**config.mk**
```make
export PLATFORM = ihp-sg13g2
export DESIGN_NAME = pipeline_stage_reg
export DESIGN_NICKNAME = d
export VERILOG_FILES = /design/src/rtl/pipeline_stage_reg.sv
export SDC_FILE = /design/constraint.sdc
export NUM_CORES = 1
export LEC_CHECK = 0
export ABC_CLOCK_PERIOD_IN_PS = 9960
export CELL_PAD_IN_SITES_DETAIL_PLACEMENT = 0
export CELL_PAD_IN_SITES_GLOBAL_PLACEMENT = 1
export CORE_ASPECT_RATIO = 1.1
export CORE_MARGIN = 22
export CORE_UTILIZATION = 53
export CTS_CLUSTER_DIAMETER = 60
export CTS_CLUSTER_SIZE = 7
export DETAILED_ROUTE_END_ITERATION = 10
export DONT_BUFFER_PORTS = 1
export GPL_TIMING_DRIVEN = 0
export PLACE_DENSITY_LB_ADDON = 0.3
export SLEW_MARGIN = 20
export SYNTH_ARGS = -nofsm -noshare
export SYNTH_HDL_FRONTEND = slang
export SYNTH_SLANG_ARGS = --single-unit
```
**constraint.sdc**
```tcl
create_clock -name Clk -period 9.96 [get_ports Clk]
set_input_delay 0.996 -clock Clk [delete_from_list [all_inputs] [get_ports Clk]]
set_output_delay 0.996 -clock Clk [all_outputs]
set_load 0.01 [all_outputs]
```
**src/rtl/pipeline_stage_reg.sv**
```systemverilog
// Pipeline stage register with optional two-entry skid buffer.
// SKID=1: head + skid entries, In_Ready registered (breaks the ready path).
// SKID=0: single head register, In_Ready combinational from Out_Ready.
module pipeline_stage_reg #(
    parameter int CTRL_W = 9,
    parameter int DATA_W = 160,
    parameter int SKID   = 1
) (
    input  logic              Clk,
    input  logic              Reset,
    input  logic              In_Valid,
    output logic              In_Ready,
    input  logic [CTRL_W-1:0] In_Ctrl,
    input  logic [DATA_W-1:0] In_Data,
    input  logic              Flush,
    output logic              Out_Valid,
    input  logic              Out_Ready,
    output logic [CTRL_W-1:0] Out_Ctrl,
    output logic [DATA_W-1:0] Out_Data,
    output logic [1:0]        Occupancy
);

    // Encoding doubles as the occupancy count.
    typedef enum logic [1:0] {
        EMPTY = 2'd0,
        HEAD  = 2'd1,
        FULL  = 2'd2
    } state_t;

    state_t            state, state_nxt;
    logic [CTRL_W-1:0] head_ctrl, head_ctrl_nxt;
    logic [DATA_W-1:0] head_data, head_data_nxt;
    logic [CTRL_W-1:0] skid_ctrl, skid_ctrl_nxt;
    logic [DATA_W-1:0] skid_data, skid_data_nxt;
    logic              valid_q, valid_nxt;
    logic              ready_q, ready_nxt;
    logic              ready;
    logic              push;
    logic              pop;

    // With a skid entry the ready is a flop; without one it is the usual
    // "space now or space after this pop" combinational term.
    assign ready = (SKID != 0) ? ready_q : (!valid_q | Out_Ready);
    assign push  = In_Valid & ready;
    assign pop   = valid_q & Out_Ready;

    assign In_Ready  = ready;
    assign Out_Valid = valid_q;
    assign Out_Ctrl  = head_ctrl;
    assign Out_Data  = head_data;
    assign Occupancy = state;

    // Next-state and next-contents; flush overrides every transfer.
    always_comb begin
        state_nxt     = state;
        head_ctrl_nxt = head_ctrl;
        head_data_nxt = head_data;
        skid_ctrl_nxt = skid_ctrl;
        skid_data_nxt = skid_data;

        case (state)
            EMPTY: begin
                if (push) begin
                    state_nxt     = HEAD;
                    head_ctrl_nxt = In_Ctrl;
                    head_data_nxt = In_Data;
                end
            end
            HEAD: begin
                if (push && pop) begin
                    head_ctrl_nxt = In_Ctrl;
                    head_data_nxt = In_Data;
                end else if (push) begin
                    // Only reachable with SKID=1: without a skid, push in
                    // HEAD requires a simultaneous pop.
                    state_nxt     = FULL;
                    skid_ctrl_nxt = In_Ctrl;
                    skid_data_nxt = In_Data;
                end else if (pop) begin
                    // Bubble: control cleared, data left as-is.
                    state_nxt     = EMPTY;
                    head_ctrl_nxt = '0;
                end
            end
            FULL: begin
                if (pop) begin
                    state_nxt     = HEAD;
                    head_ctrl_nxt = skid_ctrl;
                    head_data_nxt = skid_data;
                    skid_ctrl_nxt = '0;
                end
            end
            default: begin
                state_nxt     = EMPTY;
                head_ctrl_nxt = '0;
                skid_ctrl_nxt = '0;
            end
        endcase

        if (Flush) begin
            state_nxt     = EMPTY;
            head_ctrl_nxt = '0;
            head_data_nxt = head_data;
            skid_ctrl_nxt = '0;
            skid_data_nxt = skid_data;
        end

        valid_nxt = (state_nxt != EMPTY);
        ready_nxt = (state_nxt != FULL);
    end

    // State and bundle registers; reset clears everything immediately.
    always_ff @(posedge Clk or posedge Reset) begin
        if (Reset) begin
            state     <= EMPTY;
            head_ctrl <= '0;
            head_data <= '0;
            skid_ctrl <= '0;
            skid_data <= '0;
            valid_q   <= 1'b0;
            ready_q   <= 1'b1;
        end else begin
            state     <= state_nxt;
            head_ctrl <= head_ctrl_nxt;
            head_data <= head_data_nxt;
            skid_ctrl <= skid_ctrl_nxt;
            skid_data <= skid_data_nxt;
            valid_q   <= valid_nxt;
            ready_q   <= ready_nxt;
        end
    end

    // A push while FULL cannot happen; neither can FULL without a skid.
    always_ff @(posedge Clk) begin
        if (!Reset) begin
            assert (!(state == FULL && push));
            assert (SKID != 0 || state != FULL);
        end
    end

endmodule

```
**ihp-sg13g2_excerpts/config.mk**
```make
# Excerpt of ihp-sg13g2/config.mk
# A value set with ?= is a default, which the design's own settings replace.
export DONT_USE_CELLS += \
sg13g2_lgcp_1 \
sg13g2_sighold \
sg13g2_slgcp_1 \
sg13g2_dfrbp_2
export IO_PLACER_V ?= Metal2
export IO_PLACER_H ?= Metal3
export MIN_ROUTING_LAYER    ?= Metal2
export MAX_ROUTING_LAYER    ?= Metal5
```
**ihp-sg13g2_excerpts/tech.lef**
```lef
# Excerpt of ihp-sg13g2/lef/sg13g2_tech.lef
LAYER Metal2
  TYPE ROUTING ;
  DIRECTION VERTICAL ;
  PITCH 0.48 ;
  WIDTH 0.20 ;
END Metal2
LAYER Metal3
  TYPE ROUTING ;
  DIRECTION HORIZONTAL ;
  PITCH 0.42 ;
  WIDTH 0.20 ;
END Metal3
LAYER Metal4
  TYPE ROUTING ;
  DIRECTION VERTICAL ;
  PITCH 0.48 ;
  WIDTH 0.20 ;
END Metal4
LAYER Metal5
  TYPE ROUTING ;
  DIRECTION HORIZONTAL ;
  PITCH 0.42 ;
  WIDTH 0.20 ;
END Metal5
# Excerpt of ihp-sg13g2/lef/sg13g2_stdcell.lef
SITE CoreSite
  CLASS CORE ;
  SIZE 0.48 BY 3.78 ;
END CoreSite
```
**ihp-sg13g2_excerpts/setRC.tcl**
```tcl
# Excerpt of ihp-sg13g2/setRC.tcl
# kohm/um and pF/um, for estimates until the routed wires are extracted.
set_layer_rc -layer Metal2 -resistance 2.53519E-03 -capacitance 1.69121E-04
set_layer_rc -layer Metal3 -resistance 1.54329E-03 -capacitance 1.82832E-04
set_layer_rc -layer Metal4 -resistance 6.31424E-04 -capacitance 1.66454E-04
set_layer_rc -layer Metal5 -resistance 6.84051E-04 -capacitance 8.57431E-05
set_wire_rc -signal -resistance 2.07259E-03 -capacitance 1.73072E-04
set_wire_rc -clock -resistance 2.48603E-03 -capacitance 1.44812E-04
```
**ihp-sg13g2_excerpts/cells.lib**
```liberty
/* Parts of the Liberty data used for synthesis and timing (excerpt, values as in the source).
   Cells: for some kinds of gate, the type with the most instances after synthesis. It also covers
   part of the worst setup path after layout. Some of that path's arcs have their delay table, in
   full. Everything else is left out. */
/* ihp-sg13g2/lib/sg13g2_stdcell_typ_1p20V_25C.lib */
library (sg13g2_stdcell_typ_1p20V_25C) {
  delay_model : table_lookup;
  capacitive_load_unit (1,pf);
  leakage_power_unit : "1pW";
  time_unit : "1ns";
  voltage_unit : "1V";
  input_threshold_pct_fall : 50;
  input_threshold_pct_rise : 50;
  nom_temperature : 25;
  nom_voltage : 1.2;
  output_threshold_pct_fall : 50;
  output_threshold_pct_rise : 50;
  slew_lower_threshold_pct_fall : 20;
  slew_lower_threshold_pct_rise : 20;
  slew_upper_threshold_pct_fall : 80;
  slew_upper_threshold_pct_rise : 80;
  operating_conditions (sg13g2_stdcell_typ_1p20V_25C) {
    process : 1;
    temperature : 25;
    voltage : 1.2;
  }
  lu_table_template (TIMING_DELAY_7x7ds1) {
    variable_1 : input_net_transition;
    variable_2 : total_output_net_capacitance;
  }
  cell (sg13g2_buf_8) {
    area : 23.5872;
    pin (X) {
      direction : "output";
      function : "A";
      timing () {
        related_pin : "A";
        timing_sense : positive_unate;
        timing_type : combinational;
        cell_rise (TIMING_DELAY_7x7ds1) {
          index_1 ("0.0186, 0.0966, 0.174, 0.3294, 0.6408, 1.263, 2.5074");
          index_2 ("0.001, 0.1872, 0.312, 0.5184, 0.864, 1.44, 2.4");
          values ( \
            "0.0558704, 0.128711, 0.172578, 0.244419, 0.365035, 0.565099, 0.898737", \
            "0.0936785, 0.167695, 0.211413, 0.283443, 0.403843, 0.604508, 0.938082", \
            "0.118276, 0.194256, 0.23788, 0.309986, 0.430223, 0.630608, 0.964049", \
            "0.153844, 0.234287, 0.277558, 0.348997, 0.468887, 0.668695, 1.00243", \
            "0.202884, 0.292883, 0.335451, 0.406911, 0.526009, 0.725633, 1.05896", \
            "0.269509, 0.377137, 0.419155, 0.489546, 0.608051, 0.806617, 1.13888", \
            "0.359444, 0.487487, 0.536873, 0.606497, 0.725066, 0.923544, 1.25452" \
          );
        }
      }
    }
    pin (A) {
      direction : "input";
      capacitance : 0.00856578;
    }
  }
  cell (sg13g2_dfrbpq_1) {
    area : 48.9888;
    cell_leakage_power : 510.516;
    pin (Q) {
      direction : "output";
      function : "IQ";
    }
    pin (CLK) {
      direction : "input";
      capacitance : 0.00276968;
    }
    pin (D) {
      direction : "input";
      capacitance : 0.00141962;
    }
    pin (RESET_B) {
      direction : "input";
      capacitance : 0.00508666;
    }
    ff (IQ,IQN) {
      clear : "RESET_B'";
      clocked_on : "CLK";
      next_state : "D";
    }
  }
  cell (sg13g2_inv_1) {
    area : 5.4432;
    cell_leakage_power : 63.0032;
    pin (Y) {
      direction : "output";
      function : "!(A)";
    }
    pin (A) {
      direction : "input";
      capacitance : 0.00286745;
    }
  }
  cell (sg13g2_mux2_1) {
    area : 18.144;
    cell_leakage_power : 246.339;
    pin (X) {
      direction : "output";
      function : "(!S*A0)+(S*A1)";
    }
    pin (A0) {
      direction : "input";
      capacitance : 0.00278055;
    }
    pin (A1) {
      direction : "input";
      capacitance : 0.00288461;
    }
    pin (S) {
      direction : "input";
      capacitance : 0.00505031;
    }
  }
  cell (sg13g2_nand2_1) {
    area : 7.2576;
    cell_leakage_power : 81.2456;
    pin (Y) {
      direction : "output";
      function : "!(A*B)";
    }
    pin (A) {
      direction : "input";
      capacitance : 0.00288593;
    }
    pin (B) {
      direction : "input";
      capacitance : 0.00297812;
    }
  }
  cell (sg13g2_nor2b_1) {
    area : 9.072;
    pin (Y) {
      direction : "output";
      function : "!(A+!B_N)";
      timing () {
        related_pin : "B_N";
        timing_sense : positive_unate;
        timing_type : combinational;
        cell_fall (TIMING_DELAY_7x7ds1) {
          index_1 ("0.0186, 0.0966, 0.174, 0.3294, 0.6408, 1.263, 2.5074");
          index_2 ("0.001, 0.0234, 0.039, 0.0648, 0.108, 0.18, 0.3");
          values ( \
            "0.0589287, 0.112919, 0.147915, 0.205441, 0.3015, 0.46138, 0.72774", \
            "0.0923238, 0.147495, 0.182569, 0.240117, 0.336242, 0.49602, 0.762228", \
            "0.113054, 0.169206, 0.204346, 0.261917, 0.358008, 0.517771, 0.78403", \
            "0.141796, 0.200574, 0.23575, 0.293502, 0.38953, 0.549345, 0.81555", \
            "0.180153, 0.243676, 0.279303, 0.336598, 0.432651, 0.592597, 0.858562", \
            "0.227179, 0.300972, 0.337455, 0.394904, 0.490573, 0.650177, 0.915576", \
            "0.280666, 0.371576, 0.412031, 0.471462, 0.567971, 0.728887, 0.994759" \
          );
        }
      }
    }
    pin (A) {
      direction : "input";
      capacitance : 0.00292348;
    }
    pin (B_N) {
      direction : "input";
      capacitance : 0.00226593;
    }
  }
}
```
# [The excerpt's cells in the synthesized netlist]
[synth_cells_by_type] cell="mux2_1" count=498 area_um2=9035.7
[synth_cells_by_type] cell="dfrbpq_1" count=342 area_um2=16754.2
[synth_cells_by_type] cell="inv_1" count=21 area_um2=114.3
[synth_cells_by_type] cell="nand2_1" count=20 area_um2=145.2
[synth_cells_by_type] cell="buf_8" count=16 area_um2=377.4
[synth_cells_by_type] cell="nor2b_1" count=1 area_um2=9.1
[synth_cells_by_type] cell="other types (17)" count=89 area_um2=1268.3
[synth_cells_by_type] cell="total" count=987 area_um2=27704.1

# [Worst setup path after layout, arc by arc]
# Loads are pin plus wire capacitance. Wire resistance can move a delay away from a plain table lookup.
[layout_launch] path_kind="input to register" input_arrival_ns=0.9960
[layout_arcs] cell="nor2b_1" arc="B_N->Y" edges="fall->fall" wire_delay_in_ns=0.0002 input_slew_ns=0.0004 fanout=1 load_pF=0.0036 cell_delay_ns=0.0574 t_out_ns=1.0536
[layout_arcs] cell="buf_2" arc="A->X" edges="fall->fall" wire_delay_in_ns=0.0000 input_slew_ns=0.0259 fanout=7 load_pF=0.0351 cell_delay_ns=0.1099 t_out_ns=1.1635
[layout_arcs] cell="and2_1" arc="A->X" edges="fall->fall" wire_delay_in_ns=0.0008 input_slew_ns=0.0658 fanout=2 load_pF=0.0124 cell_delay_ns=0.1055 t_out_ns=1.2698
[layout_arcs] cell="a21oi_2" arc="A2->Y" edges="fall->rise" wire_delay_in_ns=0.0001 input_slew_ns=0.0482 fanout=1 load_pF=0.0093 cell_delay_ns=0.0863 t_out_ns=1.3562
[layout_arcs] cell="buf_8" arc="A->X" edges="rise->rise" wire_delay_in_ns=0.0000 input_slew_ns=0.0677 fanout=7 load_pF=0.0688 cell_delay_ns=0.1058 t_out_ns=1.4620
[layout_arcs] cell="buf_16" arc="A->X" edges="rise->rise" wire_delay_in_ns=0.0013 input_slew_ns=0.0474 fanout=3 load_pF=0.0592 cell_delay_ns=0.0806 t_out_ns=1.5439
[layout_arcs] cell="buf_1" arc="A->X" edges="rise->rise" wire_delay_in_ns=0.0015 input_slew_ns=0.0289 fanout=8 load_pF=0.1802 cell_delay_ns=0.5498 t_out_ns=2.0951
[layout_arcs] cell="buf_16" arc="A->X" edges="rise->rise" wire_delay_in_ns=0.0123 input_slew_ns=0.7321 fanout=3 load_pF=0.0298 cell_delay_ns=0.2191 t_out_ns=2.3266
[layout_arcs] cell="buf_1" arc="A->X" edges="rise->rise" wire_delay_in_ns=0.0001 input_slew_ns=0.0509 fanout=8 load_pF=0.0778 cell_delay_ns=0.2798 t_out_ns=2.6065
[layout_arcs] cell="mux2_1" arc="S->X" edges="rise->fall" wire_delay_in_ns=0.0022 input_slew_ns=0.3197 fanout=1 load_pF=0.0019 cell_delay_ns=0.2246 t_out_ns=2.8333
[layout_capture] arrival_ns=2.8333 required_time_ns=10.1650 slack_ns=7.3317

==> flow_summary.json <==
{
  "vias_per_cell": 7.003,
  "rsz0062_at_grt": "false",
  "fin_ws_ns": 7.332,
  "p_comb_share_pct": 11.0,
  "dp_hpwl_mm": 43.16,
  "cts_sinks": 342,
  "syn_nets": 1161,
  "power.leakage_nw": 1572,
  "diodes": 0,
  "required_ns": 10.17,
  "min_from": "skid_ctrl[3]",
  "gp_congestion": 0.5718,
  "finalMaxSlewViolations": 0,
  "portBuffers": 0,
  "cp_max_fo": 8,
  "drcViolationCount": 0,
  "synth_top_area_share_pct": 60.48,
  "synth_area_leaders": "dfrbpq_1, mux2_1, buf_16",
  "synth.distinct_cells": 23,
  "die_h_um": 283.8,
  "crit_type": "in2reg",
  "switching_power_mw": 0.8695,
  "ctsHoldBuffers": 0,
  "cts_root_buf": "buf_8",
  "routedWlPerCell_um": 46.71,
  "relSlewSlack_pct": 70.80,
  "hold_depth": 2,
  "p_int_mw": 3.855,
  "tightest_slew_ns": 0.7322,
  "setup_tns_ns": 0,
  "syn_area_mm2": 0.02770,
  "fin_crit_sh_pct": 26.39,
  "syn_avg_cell_area_um2": 28.07,
  "clockPowerShare_pct": 27.5,
  "finish.instance_area_mm2": 0.03133,
  "reg2reg_depth": 12,
  "antenna_found_initial": 0,
  "nets": 1340,
  "run_status": "completed",
  "core_area_mm2": 0.05178,
  "design.portCount": 347,
  "ctsLongestPathBuffers": 3,
  "max_freq_mhz": 380.5,
  "skew_ns": 0.01008,
  "cts_max_level": 3,
  "grt_usage_pct": 9.525,
  "setup_viol": 0,
  "grt_pass1_vias": 9194,
  "dieArea_mm2": 0.07435,
  "cp-end-kind": "flip-flop",
  "tritoncts": "built",
  "cts_inserted_buffers": 58,
  "totalWireLength_mm": 54.74,
  "grt_max_degree": 9,
  "post_dp_cell_area_mm2": 0.02857,
  "vias": 8208,
  "worst-endpoint-arrival_ns": 2.83,
  "post-place-ws_ns": 6.948,
  "reg2reg_slack_ns": 7.48,
  "rows": 63,
  "ys_seq_area_share_pct": 60.48,
  "hold_path_class": "reg2reg",
  "pwr-share-seq_pct": 61.5,
  "synth_top_area_cell": "dfrbpq_1",
  "dpl.cell_count": 1106,
  "yosys_warnings": 1,
  "cts_setup_buffers": 0,
  "final_util_pct": 60.50,
  "power_per_cell_area_mw_per_mm2": 150.9,
  "clk_latency_ns": 0.33,
  "netSwitchingFraction_pct": 18.40,
  "whs_endpoint": "skid_ctrl[3]",
  "drt-pass1-iter-count": 4,
  "drv_fanout": 0,
  "initial_core_util_pct": 53.50,
  "syn2layout_area_growth_pct": 13.07,
  "postRouteAntennaNets": 0,
  "grt_pass1_wl_mm": 78.09,
  "finalCriticalPeriod_ns": 2.628,
  "critPathLaunchType": "primary input",
  "cap_viol_max_count": 0,
  "cts.reportedPaths.clkPinSlew_ns": 0.03,
  "gr-total-overflow": 0,
  "cts.repair.resized": 0,
  "worstReg2RegEnd": "Out_Data[146]",
  "chipWidth_um": 262.0,
  "drtIter0Drc": 294,
  "ir_drop_uv": 1398,
  "r2r_start": "Occupancy[0]",
  "syn_inst": 987,
  "drive_gt1_share_pct": 10.49,
  "instances_no_fill": 1172,
  "tapCellCount": 0,
  "ys_seq_elements": 342,
  "final-hold-violation-count": 0
}
==> stage by stage <==
step	hold WS (ns)	power (mW)
4_1_cts	0.3013	4.745
3_3_place_gp	0.2888	3.472
2_1_floorplan	0.2763	3.291
6_report	0.3006	4.726
5_1_grt	0.3102	4.874
3_5_place_dp	0.2914	3.448
==> worst max path at each step <==
stage	startpoint	to	slack, ns	cells after the start
after floorplan	Reset	In_Ready	3.00	1
after global placement	Reset	Out_Data[9]	0.82	1
after detailed placement	In_Valid	Out_Data[146]	6.95	10
after CTS	In_Valid	Out_Data[146]	7.30	10
after global routing	In_Valid	Out_Data[146]	7.22	10
final	In_Valid	Out_Data[146]	7.33	10
==> power groups by stage <==
stage               registers (mW)  logic [mW]  clock network (mW)
floorplan                     2.85       0.444                   0
global placement              2.99       0.486                   0
detailed placement            2.93       0.523                   0
CTS                           2.92       0.524                1.30
global route                  2.96       0.562                1.36
finish                        2.91       0.520                1.30
==> cells by family after synthesis <==
family / synth area share (%)
simple gates: 0.9955
xor+xnor: 0.05239
flops: 60.48
compound gates: 0.9234
mux: 32.62
buf+inv: 4.938
==> critical path: stages <==
cell and delay (ns):
nor2b_1 0.06, buf_2 0.11, and2_1 0.11, a21oi_2 0.09, buf_8 0.11, buf_16 0.08
buf_1 0.55, buf_16 0.22, buf_1 0.28, mux2_1 0.22
==> synth_stat cells <==
library cell / number
a21oi_2: 1
and2_1: 2
buf_4: 16
nand2b_1: 1
mux2_1: 498
buf_2: 13
xnor2_1: 1
nor2_1: 6
o21ai_1: 19
nor2b_1: 1
inv_1: 21
nand2_1: 20
a221oi_1: 2
buf_16: 10
nand3_1: 1
and4_1: 1
a21oi_1: 3
nor2_2: 1
a21o_1: 1
buf_1: 10
nor3_2: 1
dfrbpq_1: 342
buf_8: 16
==> registers in the layout, summed over array words and instances, names as in the netlist <==
signal and cells:
skid_data 160, Occupancy 2, Out_Ctrl 9, In_Ready 1
Out_Data 160, skid_ctrl 9, Out_Valid 1
==> area by class of cell <==
cell class,instances,area (um2)
clock buffer,65,2752
timing repair buffer,119,863.7
sequential,342,16750
inverter,21,114.3
clock inverter,1,5.443
multi-input combinational,559,9582
fill,2309,20460
buffer,65,1254
==> metal layers <==
metal,global-route usage (%),wire length [um],part of all wire [%]
Metal2,22.72,28490,52
Metal4,0,214,0.39
Metal5,0,3,0.0055
Metal3,16.05,26040,48
==> cells in the final DEF (no fill, tap or decap) <==
cell / netlist / layout
inv_1: 21 / 22
nand2_1: 20 / 20
nor2_2: 1 / 1
a21o_1: 1 / 1
nor2_1: 6 / 6
and4_1: 1 / 1
nand2b_1: 1 / 1
a21oi_2: 1 / 1
nor2b_1: 1 / 1
buf_8: 16 / 25
o21ai_1: 19 / 19
a221oi_1: 2 / 2
nand3_1: 1 / 1
buf_2: 13 / 13
nor3_2: 1 / 1
xnor2_1: 1 / 1
dfrbpq_1: 342 / 342
buf_1: 10 / 129
a21oi_1: 3 / 3
buf_4: 16 / 16
buf_16: 10 / 66
mux2_1: 498 / 498
and2_1: 2 / 2
No activity file was read; power rests on OpenSTA's default activity.
